--- src/rtl/nfa_pkg.sv ---
// Shared definitions for the match-result collector.
// Holds the collector state encoding and the default widths used by
// result_collector (weight index, string id, statistics counters).
package nfa_pkg;

  typedef enum logic {
    IDLE = 1'b0,
    EMIT = 1'b1
  } state_t;

  localparam int IDX_W_DEF = 16;
  localparam int STR_W_DEF = 8;
  localparam int CNT_W     = 16;

  localparam logic [CNT_W-1:0] CNT_MAX = {CNT_W{1'b1}};

endpackage

--- src/rtl/lowest_one_finder.sv ---
// Combinational lowest-set-bit locator.
// Ports:
//   bits     in   W-bit vector to scan
//   idx      out  position of the lowest set bit (0 when bits is zero)
//   found    out  at least one bit is set
//   one_hot  out  at most one bit is set (one-hot or all-zero)
module lowest_one_finder #(
  parameter int W  = 256,
  parameter int IW = (W > 1) ? $clog2(W) : 1
) (
  input  logic [W-1:0]  bits,
  output logic [IW-1:0] idx,
  output logic          found,
  output logic          one_hot
);

  // Scan from the top down so the last hit, i.e. the lowest bit, wins.
  always_comb begin
    idx = '0;
    for (int i = W - 1; i >= 0; i--) begin
      if (bits[i]) begin
        idx = IW'(i);
      end
    end
  end

  assign found = |bits;

  // Clearing the lowest set bit leaves zero only for one-hot or zero input.
  assign one_hot = ((bits & (bits - W'(1))) == '0);

endmodule

--- src/rtl/result_collector.sv ---
// Match-result collector.
// Accepts a snapshot of per-PE match bits and serialises it into one
// record per set bit, lowest bit first, each tagged with its weight index
// (batch base + bit position, wrapping) and the producing string id.
// Ports:
//   clk, reset             clock and synchronous active-high reset
//   snap_valid/snap_ready  snapshot handshake
//   snap_bits              per-PE match bits (bit k = group k/num, lane k%num)
//   snap_base, snap_str    weight index of PE 0 and string id of the batch
//   m_valid/m_ready        record handshake
//   m_idx, m_str, m_last   record payload; m_last marks final record of batch
//   busy                   collector is not idle
//   match_count            accepted records, saturating
//   batch_count            accepted snapshots, wrapping
module result_collector
  import nfa_pkg::*;
#(
  parameter int groups               = 16,
  parameter int num                  = 16,
  parameter int max_number_of_weight = num * groups,
  parameter int IDX_W                = IDX_W_DEF,
  parameter int STR_W                = STR_W_DEF
) (
  input  logic                            clk,
  input  logic                            reset,
  input  logic                            snap_valid,
  output logic                            snap_ready,
  input  logic [max_number_of_weight-1:0] snap_bits,
  input  logic [IDX_W-1:0]                snap_base,
  input  logic [STR_W-1:0]                snap_str,
  output logic                            m_valid,
  input  logic                            m_ready,
  output logic [IDX_W-1:0]                m_idx,
  output logic [STR_W-1:0]                m_str,
  output logic                            m_last,
  output logic                            busy,
  output logic [CNT_W-1:0]                match_count,
  output logic [CNT_W-1:0]                batch_count
);

  localparam int W  = max_number_of_weight;
  localparam int IW = (W > 1) ? $clog2(W) : 1;

  state_t             state_q;
  state_t             state_d;
  logic [W-1:0]       pend_q;
  logic [IDX_W-1:0]   base_q;
  logic [STR_W-1:0]   str_q;
  logic [CNT_W-1:0]   match_count_q;
  logic [CNT_W-1:0]   batch_count_q;

  logic [IW-1:0]      low_idx;
  logic               low_found;
  logic               low_one_hot;
  logic               snap_hs;
  logic               rec_hs;
  logic               last_rec;

  lowest_one_finder #(
    .W  (W),
    .IW (IW)
  ) u_finder (
    .bits    (pend_q),
    .idx     (low_idx),
    .found   (low_found),
    .one_hot (low_one_hot)
  );

  assign last_rec = low_found && low_one_hot;
  assign snap_hs  = snap_valid && (state_q == IDLE);
  assign rec_hs   = m_ready && (state_q == EMIT);

  always_ff @(posedge clk) begin
    if (reset) begin
      state_q <= IDLE;
    end else begin
      state_q <= state_d;
    end
  end

  always_comb begin
    state_d = state_q;
    case (state_q)
      IDLE: begin
        // An empty snapshot is counted but produces no records.
        if (snap_hs && (snap_bits != '0)) begin
          state_d = EMIT;
        end
      end
      EMIT: begin
        if (rec_hs && last_rec) begin
          state_d = IDLE;
        end
      end
      default: state_d = IDLE;
    endcase
  end

  always_ff @(posedge clk) begin
    if (reset) begin
      pend_q        <= '0;
      base_q        <= '0;
      str_q         <= '0;
      match_count_q <= '0;
      batch_count_q <= '0;
    end else begin
      if (snap_hs) begin
        pend_q        <= snap_bits;
        base_q        <= snap_base;
        str_q         <= snap_str;
        batch_count_q <= batch_count_q + CNT_W'(1);
      end else if (rec_hs) begin
        // x & (x-1) drops exactly the lowest set bit.
        pend_q <= pend_q & (pend_q - W'(1));
        if (match_count_q != CNT_MAX) begin
          match_count_q <= match_count_q + CNT_W'(1);
        end
      end
    end
  end

  // Every output is a function of registered state only.
  assign snap_ready  = (state_q == IDLE);
  assign m_valid     = (state_q == EMIT);
  assign busy        = (state_q != IDLE);
  assign m_idx       = base_q + IDX_W'(low_idx);
  assign m_str       = str_q;
  assign m_last      = (state_q == EMIT) && last_rec;
  assign match_count = match_count_q;
  assign batch_count = batch_count_q;

endmodule
--- config.mk ---
export PLATFORM = ihp-sg13g2
export DESIGN_NAME = result_collector
export DESIGN_NICKNAME = d
export VERILOG_FILES = /design/src/rtl/nfa_pkg.sv /design/src/rtl/lowest_one_finder.sv /design/src/rtl/result_collector.sv
export SDC_FILE = /design/constraint.sdc
export NUM_CORES = 1
export LEC_CHECK = 0
export ABC_AREA = 1
export BUFFER_PORTS_ARGS = -buffer_cell sg13g2_buf_4
export CAP_MARGIN = 30
export CORE_MARGIN = 22
export CORE_UTILIZATION = 60
export DETAILED_ROUTE_END_ITERATION = 10
export PLACE_DENSITY = 0.83
export SLEW_MARGIN = 10
export SYNTH_ARGS = -nofsm -noshare
export SYNTH_HDL_FRONTEND = slang
export SYNTH_SLANG_ARGS = --single-unit
--- constraint.sdc ---
create_clock -name clk -period 13.2 [get_ports clk]
set_clock_uncertainty 0.05 [all_clocks]
set_input_delay 1.98 -clock clk [delete_from_list [all_inputs] [get_ports clk]]
set_output_delay 1.98 -clock clk [all_outputs]
set_load 0.02 [all_outputs]
--- ihp-sg13g2_excerpts/config.mk ---
# From ihp-sg13g2/config.mk (excerpt)
# A value set with ?= is a default, which the design's own settings replace.
export DONT_USE_CELLS += \
sg13g2_lgcp_1 \
sg13g2_sighold \
sg13g2_slgcp_1 \
sg13g2_dfrbp_2
export CORE_MARGIN ?= 17.5
export PLACE_DENSITY ?= 0.65
export MIN_ROUTING_LAYER    ?= Metal2
export MAX_ROUTING_LAYER    ?= Metal5
--- ihp-sg13g2_excerpts/tech.lef ---
# From ihp-sg13g2/lef/sg13g2_tech.lef (excerpt)
LAYER Metal2
  TYPE ROUTING ;
  DIRECTION VERTICAL ;
  PITCH 0.48 ;
  WIDTH 0.20 ;
END Metal2
LAYER Metal3
  TYPE ROUTING ;
  DIRECTION HORIZONTAL ;
  PITCH 0.42 ;
  WIDTH 0.20 ;
END Metal3
LAYER Metal4
  TYPE ROUTING ;
  DIRECTION VERTICAL ;
  PITCH 0.48 ;
  WIDTH 0.20 ;
END Metal4
LAYER Metal5
  TYPE ROUTING ;
  DIRECTION HORIZONTAL ;
  PITCH 0.42 ;
  WIDTH 0.20 ;
END Metal5
# From ihp-sg13g2/lef/sg13g2_stdcell.lef (excerpt)
SITE CoreSite
  CLASS CORE ;
  SIZE 0.48 BY 3.78 ;
END CoreSite
--- ihp-sg13g2_excerpts/setRC.tcl ---
# From ihp-sg13g2/setRC.tcl (excerpt)
# kohm/um and pF/um, for estimates until the routed wires are extracted.
set_layer_rc -layer Metal2 -resistance 2.53519E-03 -capacitance 1.69121E-04
set_layer_rc -layer Metal3 -resistance 1.54329E-03 -capacitance 1.82832E-04
set_layer_rc -layer Metal4 -resistance 6.31424E-04 -capacitance 1.66454E-04
set_layer_rc -layer Metal5 -resistance 6.84051E-04 -capacitance 8.57431E-05
set_wire_rc -signal -resistance 2.07259E-03 -capacitance 1.73072E-04
set_wire_rc -clock -resistance 2.48603E-03 -capacitance 1.44812E-04
--- ihp-sg13g2_excerpts/cells.lib ---
/* Excerpt of the cell library that the flow read, with its values unchanged. Cells: for some kinds
   of gate, the type with the most total area after synthesis of the first run. It also covers part
   of the worst setup path after synthesis of the first run. Delay tables are given for some arcs of
   that path. The other tables are samples, cut to their first index points. Other cells, attributes
   and tables are omitted. */
/* ihp-sg13g2/lib/sg13g2_stdcell_typ_1p20V_25C.lib */
library (sg13g2_stdcell_typ_1p20V_25C) {
  delay_model : table_lookup;
  capacitive_load_unit (1,pf);
  leakage_power_unit : "1pW";
  time_unit : "1ns";
  voltage_unit : "1V";
  nom_temperature : 25;
  nom_voltage : 1.2;
  operating_conditions (sg13g2_stdcell_typ_1p20V_25C) {
    process : 1;
    temperature : 25;
    voltage : 1.2;
  }
  lu_table_template (TIMING_DELAY_7x7ds1) {
    variable_1 : input_net_transition;
    variable_2 : total_output_net_capacitance;
  }
  power_lut_template (passive_POWER_7x1ds1) {
    variable_1 : input_transition_time;
  }
  cell (sg13g2_a21oi_1) {
    area : 9.072;
    cell_leakage_power : 114.477;
    pin (Y) {
      direction : "output";
      function : "!((A1*A2)+B1)";
      max_capacitance : 0.3;
    }
    pin (A1) {
      direction : "input";
      capacitance : 0.00301392;
    }
    pin (A2) {
      direction : "input";
      capacitance : 0.00304949;
    }
    pin (B1) {
      direction : "input";
      capacitance : 0.00287829;
    }
  }
  cell (sg13g2_dfrbpq_1) {
    area : 48.9888;
    cell_leakage_power : 510.516;
    pin (Q) {
      direction : "output";
      function : "IQ";
      max_capacitance : 0.3;
    }
    pin (CLK) {
      direction : "input";
      capacitance : 0.00276968;
      internal_power () {
        rise_power (passive_POWER_7x1ds1) {
          index_1 ("0.0186, 0.0966");
          values ( \
            "0.0110468, 0.0106605" \
          );
        }
      }
    }
    pin (D) {
      direction : "input";
      capacitance : 0.00141962;
    }
    pin (RESET_B) {
      direction : "input";
      capacitance : 0.00508666;
    }
    ff (IQ,IQN) {
      clear : "RESET_B'";
      clocked_on : "CLK";
      next_state : "D";
    }
  }
  cell (sg13g2_inv_4) {
    area : 10.8864;
    pin (Y) {
      direction : "output";
      function : "!(A)";
      max_capacitance : 1.2;
      timing () {
        related_pin : "A";
        timing_sense : negative_unate;
        timing_type : combinational;
        cell_rise (TIMING_DELAY_7x7ds1) {
          index_1 ("0.0186, 0.0966, 0.174, 0.3294, 0.6408, 1.263, 2.5074");
          index_2 ("0.001, 0.0936, 0.156, 0.2592, 0.432, 0.72, 1.2");
          values ( \
            "0.01671, 0.0844096, 0.127816, 0.19952, 0.319393, 0.519524, 0.852236", \
            "0.031066, 0.126824, 0.17191, 0.243966, 0.363921, 0.563875, 0.897199", \
            "0.0379709, 0.16034, 0.210845, 0.285806, 0.406411, 0.6062, 0.939507", \
            "0.0459545, 0.212193, 0.275806, 0.363018, 0.491678, 0.694287, 1.02737", \
            "0.0547583, 0.287164, 0.373185, 0.487323, 0.642389, 0.864387, 1.20605", \
            "0.0626853, 0.384039, 0.507319, 0.662527, 0.868879, 1.14411, 1.53181", \
            "0.0663318, 0.503964, 0.678712, 0.903827, 1.19042, 1.56368, 2.05668" \
          );
        }
      }
    }
    pin (A) {
      direction : "input";
      capacitance : 0.0112211;
    }
  }
  cell (sg13g2_nand2_1) {
    area : 7.2576;
    pin (Y) {
      direction : "output";
      function : "!(A*B)";
      max_capacitance : 0.3;
      timing () {
        related_pin : "A";
        timing_sense : negative_unate;
        timing_type : combinational;
        cell_rise (TIMING_DELAY_7x7ds1) {
          index_1 ("0.0186, 0.0966, 0.174, 0.3294, 0.6408, 1.263, 2.5074");
          index_2 ("0.001, 0.0234, 0.039, 0.0648, 0.108, 0.18, 0.3");
          values ( \
            "0.022718, 0.0868603, 0.130096, 0.20142, 0.320847, 0.520133, 0.85146", \
            "0.0437056, 0.129513, 0.174291, 0.246105, 0.365471, 0.565524, 0.89649", \
            "0.0541793, 0.163308, 0.213434, 0.287968, 0.407899, 0.606988, 0.938816", \
            "0.0673349, 0.215685, 0.278617, 0.36541, 0.493274, 0.695091, 1.0268", \
            "0.0822709, 0.29173, 0.37664, 0.49014, 0.644312, 0.865312, 1.20561", \
            "0.0964593, 0.388683, 0.511224, 0.665425, 0.871485, 1.1448, 1.53076", \
            "0.10454, 0.507495, 0.681373, 0.905076, 1.19194, 1.56387, 2.05647" \
          );
        }
      }
    }
    pin (A) {
      direction : "input";
      capacitance : 0.00288593;
    }
    pin (B) {
      direction : "input";
      capacitance : 0.00297812;
    }
  }
  cell (sg13g2_nor2_1) {
    area : 7.2576;
    cell_leakage_power : 82.9235;
    pin (Y) {
      direction : "output";
      function : "!(A+B)";
      max_capacitance : 0.3;
    }
    pin (A) {
      direction : "input";
      capacitance : 0.00304068;
    }
    pin (B) {
      direction : "input";
      capacitance : 0.00291906;
    }
  }
  cell (sg13g2_nor2b_2) {
    area : 12.7008;
    pin (Y) {
      direction : "output";
      function : "!(A+!B_N)";
      max_capacitance : 0.6;
      timing () {
        related_pin : "A";
        timing_sense : negative_unate;
        timing_type : combinational;
        cell_rise (TIMING_DELAY_7x7ds1) {
          index_1 ("0.0186, 0.0966, 0.174, 0.3294, 0.6408, 1.263, 2.5074");
          index_2 ("0.001, 0.0468, 0.078, 0.1296, 0.216, 0.36, 0.6");
          values ( \
            "0.0307219, 0.166918, 0.257092, 0.405377, 0.653767, 1.06762, 1.75655", \
            "0.0513053, 0.202243, 0.292557, 0.441398, 0.690123, 1.10406, 1.79484", \
            "0.0617032, 0.235822, 0.327424, 0.476224, 0.724669, 1.13937, 1.82792", \
            "0.0761514, 0.293664, 0.394833, 0.548381, 0.797729, 1.21153, 1.90119", \
            "0.0947806, 0.380969, 0.505954, 0.681406, 0.944173, 1.36145, 2.05083", \
            "0.118572, 0.500238, 0.662401, 0.883606, 1.19224, 1.64553, 2.34493", \
            "0.148311, 0.654464, 0.874507, 1.16672, 1.56439, 2.11179, 2.89584" \
          );
        }
      }
    }
    pin (A) {
      direction : "input";
      capacitance : 0.00567165;
    }
    pin (B_N) {
      direction : "input";
      capacitance : 0.00268047;
    }
  }
}
## Use of the excerpt's cells after synthesis of the first run

Cells by type:

| cell | count | area of all instances (µm²) |
|---|---|---|
| dfrbpq_1 | 313 | 15333.5 |
| a21oi_1 | 443 | 4018.9 |
| nor2_1 | 451 | 3273.2 |
| nand2_1 | 400 | 2903.0 |
| inv_4 | 43 | 468.1 |
| nor2b_2 | 2 | 25.4 |
| types not in the excerpt (32) | 2059 | 19695.2 |
| all cells | 3711 | 45717.3 |

## Slew, load and delay along the worst setup path after synthesis of the first run

No wires, ideal clock.

- Path kind: reg-to-output
- Clock arrival at the launching flip-flop: 0.0000 ns

Arc by arc:

| cell | pins | edges | slew at the input (ns) | load capacitance (pF) | arc delay (ns) | arrival at the output (ns) |
|---|---|---|---|---|---|---|
| dfrbpq_1 | CLK -> Q | rise -> fall | 0.0000 | 0.0202 | 0.1924 | 0.1924 |
| inv_4 | A -> Y | fall -> rise | 0.0696 | 0.0087 | 0.0332 | 0.2256 |
| nand2_2 | A -> Y | rise -> fall | 0.0258 | 0.0055 | 0.0398 | 0.2654 |
| nand2_2 | A -> Y | fall -> rise | 0.0344 | 0.0057 | 0.0315 | 0.2968 |
| nand2_2 | A -> Y | rise -> fall | 0.0257 | 0.0055 | 0.0397 | 0.3366 |
| nand2_2 | A -> Y | fall -> rise | 0.0304 | 0.0057 | 0.0304 | 0.3670 |
| nand2_2 | A -> Y | rise -> fall | 0.0262 | 0.0055 | 0.0399 | 0.4069 |
| nand2_2 | A -> Y | fall -> rise | 0.0305 | 0.0057 | 0.0304 | 0.4373 |
| nand2_2 | A -> Y | rise -> fall | 0.0239 | 0.0055 | 0.0392 | 0.4765 |
| nand2_2 | A -> Y | fall -> rise | 0.0301 | 0.0057 | 0.0303 | 0.5068 |
| nand2_2 | A -> Y | rise -> fall | 0.0261 | 0.0055 | 0.0398 | 0.5467 |
| nand2_2 | A -> Y | fall -> rise | 0.0305 | 0.0057 | 0.0304 | 0.5771 |
| [... 240 more ...] | - | - | - | - | - | - |
| nand2_2 | A -> Y | rise -> fall | 0.0388 | 0.0055 | 0.0436 | 9.1428 |
| nand2_2 | A -> Y | fall -> rise | 0.0328 | 0.0088 | 0.0358 | 9.1786 |
| nand4_1 | A -> Y | rise -> fall | 0.0346 | 0.0055 | 0.0988 | 9.2774 |
| nand2_2 | A -> Y | fall -> rise | 0.1013 | 0.0108 | 0.0592 | 9.3365 |
| nand2_2 | A -> Y | rise -> fall | 0.0493 | 0.0083 | 0.0534 | 9.3900 |
| nand2_2 | A -> Y | fall -> rise | 0.0425 | 0.0058 | 0.0339 | 9.4239 |
| nand3_1 | A -> Y | rise -> fall | 0.0274 | 0.0116 | 0.1116 | 9.5355 |
| nand2_1 | A -> Y | fall -> rise | 0.1197 | 0.0029 | 0.0548 | 9.5903 |
| nand3_1 | A -> Y | rise -> fall | 0.0424 | 0.0162 | 0.1463 | 9.7366 |
| nor2b_2 | A -> Y | fall -> rise | 0.1556 | 0.0087 | 0.0876 | 9.8242 |
| buf_8 | A -> X | rise -> rise | 0.0757 | 0.0168 | 0.0898 | 9.9140 |
| xnor2_1 | B -> Y | rise -> rise | 0.0246 | 0.0200 | 0.1627 | 10.0767 |

- Arrival time: 10.0767 ns
- Data required time: 11.1700 ns
- Slack: 1.0933 ns

==> flow_results.org, run 1 <==
** Run status
- The run finished, with violations left.
- The final reports fail on negative setup slack.

** STA
- Setup repair after global routing could not meet its margin everywhere.
- The worst pin sits at a relative slew slack of 79.2%.
- Final setup viols :: 11
- Hold Vio Cnt, Final :: 0
- In the post-route analysis, the smallest setup slack over all paths is -0.233 ns.
- Final worst-path cycle share :: 102%
- The routed design could run at a clock period as short as 13.43 ns.
- Max-slew violation count :: 0
- Highest clock rate :: 74.4 MHz
- Max-fanout violation count :: 0
- At the pin with the least slew margin, the transition time is 0.522 ns.

** Finish
- Area growth from synthesis to final layout :: 19.1%
- Post-route core utilization :: 72.6%
- Share of final-layout standard cells stronger than drive strength 1 :: 17.7%
- After the last flow step, the layout net total stands at 4,737.
- Antenna diode instance count :: 0

** Power
- Sequential cells burn 48.9% of the power.
- IR analysis of the VDD net gives a maximum drop of 2.30 mV.
- The analysis attributes to cell leakage a power of 1570 nW.
- Of the total power, the share spent switching nets is 25.9%.
- Internal power comes to 0.00212 W.
- Switching power total :: 0.000740 W
- Portion of total power attributed to the clock network :: 27.7%
- Combinational cells account for 23.4% of the total power.
- Total power density per cell area :: 52.5 mW/mm^2

** Die
- Width of the die :: 320 um
- Number of tap cells inserted :: 0
- The floorplan has 72 rows.
- Floorplan Core Area :: 0.0750 mm^2
- For this configuration, the core starts out at a cell density of 61.0%.
- Vert. Die Dim :: 320 um
- Total I/O pin count :: 344
- The die covers 0.102 mm^2.

** Detailed routing
- DRC viols :: 0
- Via density per instance :: 6.04
- Average wire length per cell after detail routing :: 26.7 um
- The final route contains 26,900 vias.
- Sum of routed wire length over all layers :: 119,000 um
- For this block, the initial DRC count from the detailed router was 1,800.
- DR pass1 iterations :: 6
- The count of nets left with antenna violations once routing finished came out at 0.

** Yosys
- Cell accounting for the most synthesized area :: dfrbpq_1
- For this run, the leading register cell type out of synthesis is dfrbpq_1.
- Largest family of logic cells by synthesized area :: simple AND/OR/NAND/NOR gates
- For this run, the register share of the synthesized area comes to 33.5%.
- Post-synthesis xor/xnor area fraction :: 0.413%
- Counting flops and latches in the post-synthesis netlist gives 313.
- Synthesis instantiated 38 different standard cells from the library.
- After synthesis the cells add up to 0.0457 mm^2.
- Area fraction in compound gates after synthesis :: 22.4%
- Mean instance size in the synthesized netlist :: 12.3 um^2
- After Yosys synthesis, and, or, nand and nor cells account for 29.9% of the synthesized area.
- In the synthesized netlist, the number of instances is 3,711.
- Number of warnings printed during yosys synthesis :: 1
- In the post-synthesis netlist, the cell with the most instances is inv_1.
- Top post-synthesis cells by count :: 454 x inv_1, 451 x nor2_1, 443 x a21oi_1
- Share of the synthesized area in the top cell type :: 33.5%
- Multiplexer share of the synthesized area :: 0%
- Ranked by total cell area, the synthesized netlist is headed by dfrbpq_1 34%, a21oi_1 8.8%, nor2_1 7.2%.

** Clock tree
- TritonCTS clock tree :: done
- The H-tree generated during clock tree synthesis spans 3 levels.
- Buffers inserted during clock tree synthesis total 49.
- The longest clock path from root to sink contains 3 buffers.
- The later pin in the worst-skew pair is clocked with a latency of 0.33 ns.
- Clock slew seen by the registers of the worst setup and hold paths :: 0.03 ns
- Counting every sink on the clock net gives 313.
- Hold-fix buffers, CTS :: 0
- In this run the clock root is driven by a buf_8.

** Hold path
- Class of the most critical hold timing path :: reg2reg

** Global route
- For this run, global-route usage on Metal3 was measured as 24.2%.
- Metal2 Resource Use GR :: 35.7%
- Global routing used 0.890% of the available Metal4 tracks.
- In the global route stage, overall resource usage came out at 14.9%.
- The number of global-route vias before repair came to 26,600.
- Largest net degree at the start of global routing :: 9
- The number of antenna violations at the first check in global routing is 0.
- The first global-routing pass estimated 180,000 um of wire.
- Global routing's busiest layer :: Metal2
- Global-route congestion overflow total :: 0

** Place
- At the end of routability-driven placement, the weighted congestion stood at 0.579.
- Before CTS, the worst setup slack after placement is 0.162 ns.
- Summed over all nets, the half-perimeter wirelength after detailed placement is 100,000 um.
- The count of buffers added on input and output ports is 343.

** Worst setup path
- CP endpoint kind :: primary output
- Critical Setup Path Class :: reg2out
- Data on the critical path arrives at its endpoint at 11.40 ns.
- In this run the worst path has a maximum fanout of 5.
- Cell with the largest stage delay on the worst path :: dfrbpq_2
- Critical path launch point type :: flip-flop
- Cell seen most often among critical-path stages :: nand2_2
- Critical Path Max Stage Delay :: 0.20 ns
- STA puts the critical path data required time at 11.17 ns.

** Run
- Max capacitance violation total :: 0
-- layer usage --
metal   wire length (um)  part of all wire [%]
Metal2             56200                    47
Metal3             53600                    45
Metal4              8620                   7.3
Metal5               297                  0.25
-- worst paths after layout --
path              slack [ns]   startpoint   endpoint  cells after the start
hold / removal          0.24     m_str[3]   m_str[3]                      2
hold reg to reg         0.24     m_str[3]   m_str[3]                      2
setup reg to reg        2.83    pend_q[0]       busy                     74
setup / recovery       -0.23  pend_q[255]  m_idx[11]                    263
-- state kept, by name, indices dropped and copies added, names as in the netlist --
signal / count
base_q: 16
batch_count: 16
busy: 1
m_str: 8
match_count: 16
pend_q: 256
-- critical path, delay by kind of cell (launching register included) --
kind / cells / cell delay (ns)
and+or+nand+nor: 260 / 10.04
xor gates and xnor gates: 1 / 0.09
DFF: 1 / 0.20
buffers and inverters: 2 / 0.23
-- timing repair --
action | in CTS | in global routing
resized for setup | 10 | 11
pin swaps | 4 | 5
setup endpoints to repair | 7 | 17
setup buffers | 37 | 4
hold endpoints to repair | 0 | 0
-- through the flow --
| step | hold WS (ns) | cell area, um^2 | std cells | total power, W | setup TNS [ns] |
|---|---|---|---|---|---|
| floorplan | 0.225 | 48000 | 4023 | 0.00186 | 0 |
| global placement | 0.231 | 52100 | 4378 | 0.00204 | 0 |
| detailed placement | 0.232 | 52100 | 4378 | 0.00205 | 0 |
| CTS | 0.240 | 54500 | 4465 | 0.00284 | -0.474 |
| global route | 0.252 | 54500 | 4453 | 0.00296 | -17.04 |
| finish | 0.241 | 54500 | 4453 | 0.00286 | -1.48 |
-- kinds of logic (layout without fill, tap and decap cells) --
family | Yosys count | after routing
and+or+nand+nor | 1573 | 1573
AOI/OAI and AO/OA | 1033 | 1033
xor gates and xnor gates | 13 | 13
DFF | 313 | 313
buffers and inverters | 778 | 1208
other | 1 | 313
-- final cells by class --
type | instances | area [um^2]
Clock buffer | 50 | 2070
Multi-Input combinational cell | 2619 | 24200
Tie cell | 313 | 2270
Inverter | 562 | 3750
Sequential cell | 313 | 15300
Fill cell | 3869 | 20500
Timing Repair Buffer | 595 | 6850
Clock inverter | 1 | 5.44
-- cells in the final DEF, fill, tap and decap left out, drive strengths merged, types with 4 or more instances in the layout --
master,count
xor2,4
nor2b,22
and2,23
nand4,85
nor3,114
xnor2,9
dfrbpq,313
o21ai,348
nor4,127
inv,563
a22oi,4
nand2b,17
or4,5
nand2,656
tiehi,313
and3,7
nand3,47
a21oi,445
nand3b,7
a21o,234
nor2,459
buf,645
-- power groups by stage --
stage / Clock [W] / Combinational [W] / Sequential [W]
6_report: 0.000791 / 0.000670 / 0.00140
5_1_grt: 0.000824 / 0.000734 / 0.00140
4_1_cts: 0.000790 / 0.000655 / 0.00139
3_5_place_dp: 0 / 0.000642 / 0.00141
3_3_place_gp: 0 / 0.000635 / 0.00140
2_1_floorplan: 0 / 0.000468 / 0.00139
Note: power is estimated with default switching activity, not from simulation.
==> inputs of run 2 (changes only) <==
Settings changed: CELL_PAD_IN_SITES_DETAIL_PLACEMENT set to 1, CELL_PAD_IN_SITES_GLOBAL_PLACEMENT set to 1, CORE_UTILIZATION 60 to 41, PLACE_DENSITY 0.83 to unset, PLACE_DENSITY_LB_ADDON set to 0.1.
==> run 2 against run 1 <==
Largest power group unchanged. The flow still finishes with violations (negative setup slack). Sequential cell count is the same. Critical path type unchanged. Utilization fell by 23 points. Largest cell class unchanged. Total power up 3.0%.
==> flow_results.org, run 2 (synthesis gave the netlist of run 1 again) <==
** Die
- The starting density of the core was 41.2% (-20 points).
- Total I/O pin count :: 344 (unchanged)
- The vertical extent of the die is 378 um (+18%).
- Width of the die :: 378 um (+18%)
- The tap cell count came to 0 (unchanged).
- Total number of placement rows :: 88 (+22%)
- Die ar. :: 0.143 mm^2 (+39%)
- Floorplan Core Area :: 0.111 mm^2 (+48%)

** STA
- Max-slew headroom :: 73.0% (-6.1 points)
- Min Tclk post-route :: 13.43 ns (-0.00693 ns)
- Hold Vio Cnt, Final :: 0 (unchanged)
- The number of max-fanout violations in the final report came to 0 (unchanged).
- Highest clock rate :: 74.5 MHz (about the same)
- Max-slew violation count :: 0 (unchanged)
- RSZ-0062 raised after global routing :: yes
- The final hold slack was 0.242 ns (+0.00110 ns).
- The worst path setup slack after routing is -0.226 ns (+0.00692 ns).
- The transition time of the tightest slew-check pin is 0.676 ns (+0.154 ns).
- The post-route fraction of the period consumed by the critical path was 102% (about the same).
- Final setup viols :: 10 (-1)

** Global route
- The fraction of Metal4 tracks used by global routing came to 0.139% (-0.75 points).
- In this run the most used layer during global routing was Metal2.
- The number of global-route vias before repair is 28,000 (+5.1%).
- The global-route usage over all layers is 12.1% (-2.8 points).
- The global-route Metal2 utilization is 28.2% (-7.5 points).
- Global-route wire length before repair :: 200,000 um (+11%)
- The maximum number of pins on one net before global-route repair came to 9 (unchanged).
- The number of antenna violations at the first check in global routing came to 0 (unchanged).
- Global-route congestion overflow total :: 0 (unchanged)
- Metal3 usage :: 20.7% (-3.5 points)

** Worst setup path
- Critical Setup Path Class :: reg2out
- Required @ worst endpoint :: 11.17 ns (about the same)
- STA classifies the critical path endpoint as a primary output.
- Cell seen most often among critical-path stages :: nand2_2
- In this run the worst setup path begins at pend_q[254].
- Worst reg2reg path startpoint :: pend_q[0]
- For this design, the slowest cell found on the critical path is dfrbpq_2.
- The maximum cell stage delay along the critical path is 0.19 ns (about the same).
- The worst setup path is launched from a flip-flop.
- Crit Path Max Fanout :: 4 (-1)
- Critical path data arrival time :: 11.40 ns (about the same)

** Hold path
- Worst hold path startpoint :: m_str[0]
- Class of the most critical hold timing path :: reg2reg

** Finish
- In the layout the commonest cells are 455 x inv_1, 451 x nor2_1, 442 x a21oi_1, 392 x nand2_1, 348 x o21ai_1.
- The library cell used most frequently in the layout, excluding fill and tap cells, is inv_1.
- Number of flip-flops under the largest register name :: 256 (unchanged)
- The area of all placed cells without fillers is 0.0548 mm^2 (+0.60%).
- Share of final-layout standard cells stronger than drive strength 1 :: 17.9% (+0.17 points)
- Final Net Count :: 4,755 (+0.38%)
- Antenna diode instance count :: 0 (unchanged)
- Register with the highest flop count :: pend_q
- From synthesis to final layout, the design area changed by 19.8%.

** Run status
- The flow ran to the end, but the final reports show violations.
- The checks that failed: negative setup slack.

** Power
- The cell area power density came to 53.7 mW/mm^2 (+2.4%).
- The total power is 0.00294 W (+3.0%).
- Leakage :: 3360 nW (+110%)
- Maximum vdd ir drop :: 1.56 mV (-32%)

** Detailed routing
- The via density per instance was 5.80 (-4.0%).
- The total wirelength of the detailed-routed design came to 135,000 um (+14%).
- The number of iterations in the first detailed-routing pass is 5 (-1).
- The detailed-route via count is 25,900 (-3.6%).
- Count of nets left with antenna violations after detail routing :: 0 (unchanged)
- The number of violations reported at the end of detailed-routing iteration 0 is 1,095 (-39%).
- Average wire length per cell after detail routing :: 30.2 um (+13%)
- DRC viols :: 0 (unchanged)

** Clock tree
- The number of CTS-inserted buffers came to 49 (unchanged).
- CTS H-tree depth :: 3 (unchanged)
- CTS Root Buffer Type :: buf_16
- The insertion delay of the later-clocked pin in the worst-skew pair is 0.29 ns (-0.04 ns).
- The register clock-pin slew on the reported worst setup and hold paths came to 0.02 ns (about the same).
- Clock Tree Buf Depth :: 3 (unchanged)
- TritonCTS built the clock tree.
- Clock sink count :: 313 (unchanged)

** Run
- Max capacitance violation total :: 0 (unchanged)

** Place
- The half-perimeter wire length after placement came to 116,000 um (+16%).
- The weighted congestion at the end of routability-driven global placement was 0.537 (-7.2%).
- Placement-stage cell area :: 0.0522 mm^2 (+0.25%)
- The number of input and output port buffers inserted is 343 (unchanged).
## run 2: changes by cell type in the layout (fill, tap and decap cells not counted), moves of 2 or more
cell / previous run / this run
nand2_1: 394 / 392
buf_16: 41 / 50
buf_4: 339 / 342
nand2_2: 262 / 264
buf_8: 13 / 2
buf_1: 250 / 256
buf_2: 2 / 13
## run 2: layer usage
metal | wire length [um] | share of wire, %
Metal5 | 0 | 0
Metal3 | 63400 | 47
Metal4 | 3030 | 2.2
Metal2 | 68600 | 51
## run 2: worst paths after layout
kind,endpoint,slack [ns],cells after the start
setup / recovery,m_idx[15],-0.23,265
hold / removal,m_str[0],0.24,2
setup reg to reg,busy,2.54,80
hold reg to reg,m_str[0],0.24,2
## run 2: repair_timing
action	CTS	global route
setup endpoints to repair	8	17
hold buffers	0	0
resized for setup	15	8
gates cloned	0	0
endpoints found under the hold margin	0	0
pin swaps	4	7
setup buffers	29	20
## run 2: area by class of cell
type | count | area [um^2]
inverter | 562 | 3750
multi-input combinational | 2619 | 24200
sequential | 313 | 15300
clock buffer | 50 | 2270
timing repair buffer | 613 | 6990
fill | 8317 | 56200
tie | 313 | 2270
clock inverter | 1 | 5.44
## run 2: stage by stage
| step | worst slack, ns | TNS [ns] | utilization, % | cells |
|---|---|---|---|---|
| after detailed placement | -0.0000222 | -0.0000222 | 47.1 | 4393 |
| after global routing | -1.25 | -17.48 | 49.4 | 4471 |
| after CTS | -0.160 | -1.38 | 49.4 | 4472 |
| after floorplan | 1.09 | 0 | - | 4023 |
| after global placement | 0.240 | 0 | 47.1 | 4393 |
| final | -0.226 | -1.05 | 49.4 | 4471 |
## run 2: power by group
part / internal (W) / switching (W)
Sequential: 0.00136 / 0.0000402
Combinational: 0.000259 / 0.000421
Clock: 0.000552 / 0.000312
## run 2: critical path, delay by kind of cell, from the launching register on
| family | cells | cell delay [ns] |
|---|---|---|
| simple gates | 260 | 9.97 |
| compound gates | 1 | 0.11 |
| flops | 1 | 0.19 |
| buf+inv | 4 | 0.34 |
==> inputs of run 3 (changes only) <==
Settings changed: SETUP_SLACK_MARGIN set to 0.5.
==> run 3 against run 2 <==
The flow still finishes with violations (negative setup slack). Count of clock-buffer cells in the layout did not move. Die area did not move. Sequential share of layout area barely moved. Routed wire length rose by 0.15%. Sequential power barely moved. Via count barely moved. Utilization rose by 0.085 points.
==> flow_results.org, run 3 (synthesis gave the netlist of run 1 again) <==
** STA
- Max-fanout violation count :: 0 (unchanged)
- Min Tclk post-route :: 13.40 ns (-0.0259 ns)
- Max-slew violation count :: 0 (unchanged)
- The post-route fraction of the period consumed by the critical path was 102% (-0.20 points).
- Post-route worst setup slack :: -0.200 ns (+0.0259 ns)
- Setup repair after global routing could not meet its margin everywhere.
- Max-slew headroom :: 72.9% (-0.089 points)
- The total of endpoints with negative setup slack in the final report came to 15 (+5).
- The highest attainable clock frequency is 74.6 MHz (+0.19%).
- Slew at the pin closest to its max-slew limit :: 0.678 ns (+0.00224 ns)
- Hold Vio Cnt, Final :: 0 (unchanged)

** Clock tree
- The tree is rooted in a buf_16.
- Clock slew seen by the registers of the worst setup and hold paths :: 0.03 ns (about the same)
- CTS H-tree depth :: 3 (unchanged)
- The insertion delay of the later-clocked pin in the worst-skew pair is 0.29 ns (about the same).
- The number of hold buffers added after cts is 0 (unchanged).
- TritonCTS built the clock tree.
- The clock sink total is 313 (unchanged).
- Number of buffers inserted during clock tree synthesis :: 49 (unchanged)
- Clock Tree Buf Depth :: 3 (unchanged)

** Die
- The tap cell count was 0 (unchanged).
- The placement row count came to 88 (unchanged).
- Width of the die :: 378 um (unchanged)
- Vert. Die Dim :: 378 um (unchanged)
- Floorplan Core Area :: 0.111 mm^2 (unchanged)
- The starting density of the core came to 41.2% (unchanged).
- The area enclosed by the die boundary was 0.143 mm^2 (unchanged).
- Total I/O pin count :: 344 (unchanged)

** Finish
- The number of diodes added for antenna fixing was 0 (unchanged).
- The final standard cell utilization of the core was 49.5% (+0.085 points).
- Final Net Count :: 4,765 (+0.21%)
- Area growth from synthesis to final layout :: 20.1%
- Layout fillers :: 8,319 (+0.024%)
- The final cell count without fillers was 4,481 (+0.22%).
- Register with the highest flop count :: pend_q
- Most frequent cells in the layout :: 455 x inv_1, 451 x nor2_1, 442 x a21oi_1, 392 x nand2_1, 348 x o21ai_1
- The fraction of final layout cells with drive strength greater than 1 came to 17.9% (+0.049 points).
- Commonest non-fill, non-tap cell in the layout :: inv_1
- The number of flip-flops in the largest register was 256 (unchanged).

** Place
- Number of buffers added on ports :: 343 (unchanged)
- Post-detail-place hpwl :: 116,000 um (unchanged)
- Gp weighted congestion :: 0.537 (unchanged)
- Placed Cells incl. Taps :: 4,393 (unchanged)

** Detailed routing
- The Metal3 wire length came to 63,300 um (-0.12%).
- The Metal2 wire length was 69,000 um (+0.63%).
- The routed length per instance was 30.2 um (about the same).
- DRC viols :: 0 (unchanged)
- Drt initial violations :: 1,103 (+0.73%)
- DR pass1 iterations :: 4 (-1)
- The residual antenna-violating net count after detailed routing was 0 (unchanged).
- The via density per instance came to 5.79 (-0.18%).
- DR WL Metal4 :: 2870 um (-5.3%)
- Vias after detailed routing :: 25,900 (+0.039%)
- The total wirelength of the detailed-routed design came to 135,000 um (+0.15%).

** Global route
- The remaining global-route overflow came to 0 (unchanged).
- The number of antenna violations at the first check in global routing was 0 (unchanged).
- Global routing usage summed across all routing layers :: 12.1% (about the same)
- The global-route wire length before repair is 200,000 um (about the same).
- Largest net degree at the start of global routing :: 9 (unchanged)
- Vias in the first global route :: 28,000 (+0.036%)

** Worst setup path
- The worst endpoint data arrival time is 11.37 ns (-0.03 ns).
- The slack of the worst reg-to-reg path is 2.55 ns (about the same).
- The maximum fanout count along the critical path was 4 (unchanged).
- On the critical path, the stage with the largest delay is an instance of dfrbpq_2.
- The maximum cell stage delay along the critical path was 0.19 ns (about the same).
- Required @ worst endpoint :: 11.17 ns (about the same)
- Critical Setup Path Class :: reg2out
- Critical path launch point type :: flip-flop
- Cell seen most often among critical-path stages :: nand2_2
- STA classifies the critical path endpoint as a primary output.

** Run status
- The checks that failed: negative setup slack.
- The run finished, with violations left.

** Hold path
- Class of the most critical hold timing path :: reg2reg

** Power
- The cell area power density is 53.7 mW/mm^2 (about the same).
- Leakage :: 3350 nW (-0.19%)
- The worst ir drop on vdd is 1.56 mV (-0.13%).

** Run
- The number of maximum-capacitance constraint violations was 0 (unchanged).
## run 3: cell types whose count changed in the layout (fill, tap and decap cells not counted), sizes merged
cell	before	now
buf	663	673
## run 3: final timing paths
path | startpoint | to | cells past startpoint
setup / recovery | pend_q[254] | m_idx[12] | 265
hold / removal | m_str[0] | m_str[0] | 2
setup reg to reg | pend_q[0] | busy | 79
hold reg to reg | m_str[0] | m_str[0] | 2
## run 3: final cells by class
class	instances	area, um^2	area share [%]
Clock inverter	1	5.44	0.00992
Tie cell	313	2270	4.14
Clock buffer	50	2270	4.13
Inverter	562	3750	6.84
Multi-Input combinational cell	2619	24200	44.0
Sequential cell	313	15300	28.0
Timing Repair Buffer	623	7080	12.9
## run 3: critical path, delay by kind of cell (launching register included)
kind / cells / cell delay [ns]
AO/OA/AOI/OAI: 1 / 0.10
buffers and inverters: 4 / 0.34
flip-flops: 1 / 0.19
AND/OR/NAND/NOR: 260 / 9.93
## run 3: layer usage
metal	vias up	track usage [%]	share of wire [%]
Metal3	342	20.7	47
Metal1	13700	-	-
Metal2	11900	28.2	51
Metal5	-	0	0
Metal4	0	0.139	2.1
## run 3: per-stage QoR
step	hold WS (ns)	setup TNS, ns	setup WS (ns)	area (um^2)	total power [W]
after floorplan	0.225	0	1.09	48000	0.00186
after global placement	0.230	0	0.240	52200	0.00207
after detailed placement	0.231	-0.0000222	-0.0000222	52200	0.00207
after CTS	0.239	-1.38	-0.160	54800	0.00295
after global routing	0.258	-19.93	-1.30	54900	0.00307
final	0.242	-2.21	-0.200	54900	0.00295
## run 3: what timing repair did
item / 4_1_cts / 5_1_grt
resized for setup: 12 / 16
pin swaps: 3 / 5
setup buffers: 31 / 6
setup endpoints to repair: 17 / 17
## run 3: power breakdown
part           internal, W  switching [W]
clock network     0.000552       0.000311
registers          0.00136      0.0000402
logic             0.000264       0.000423
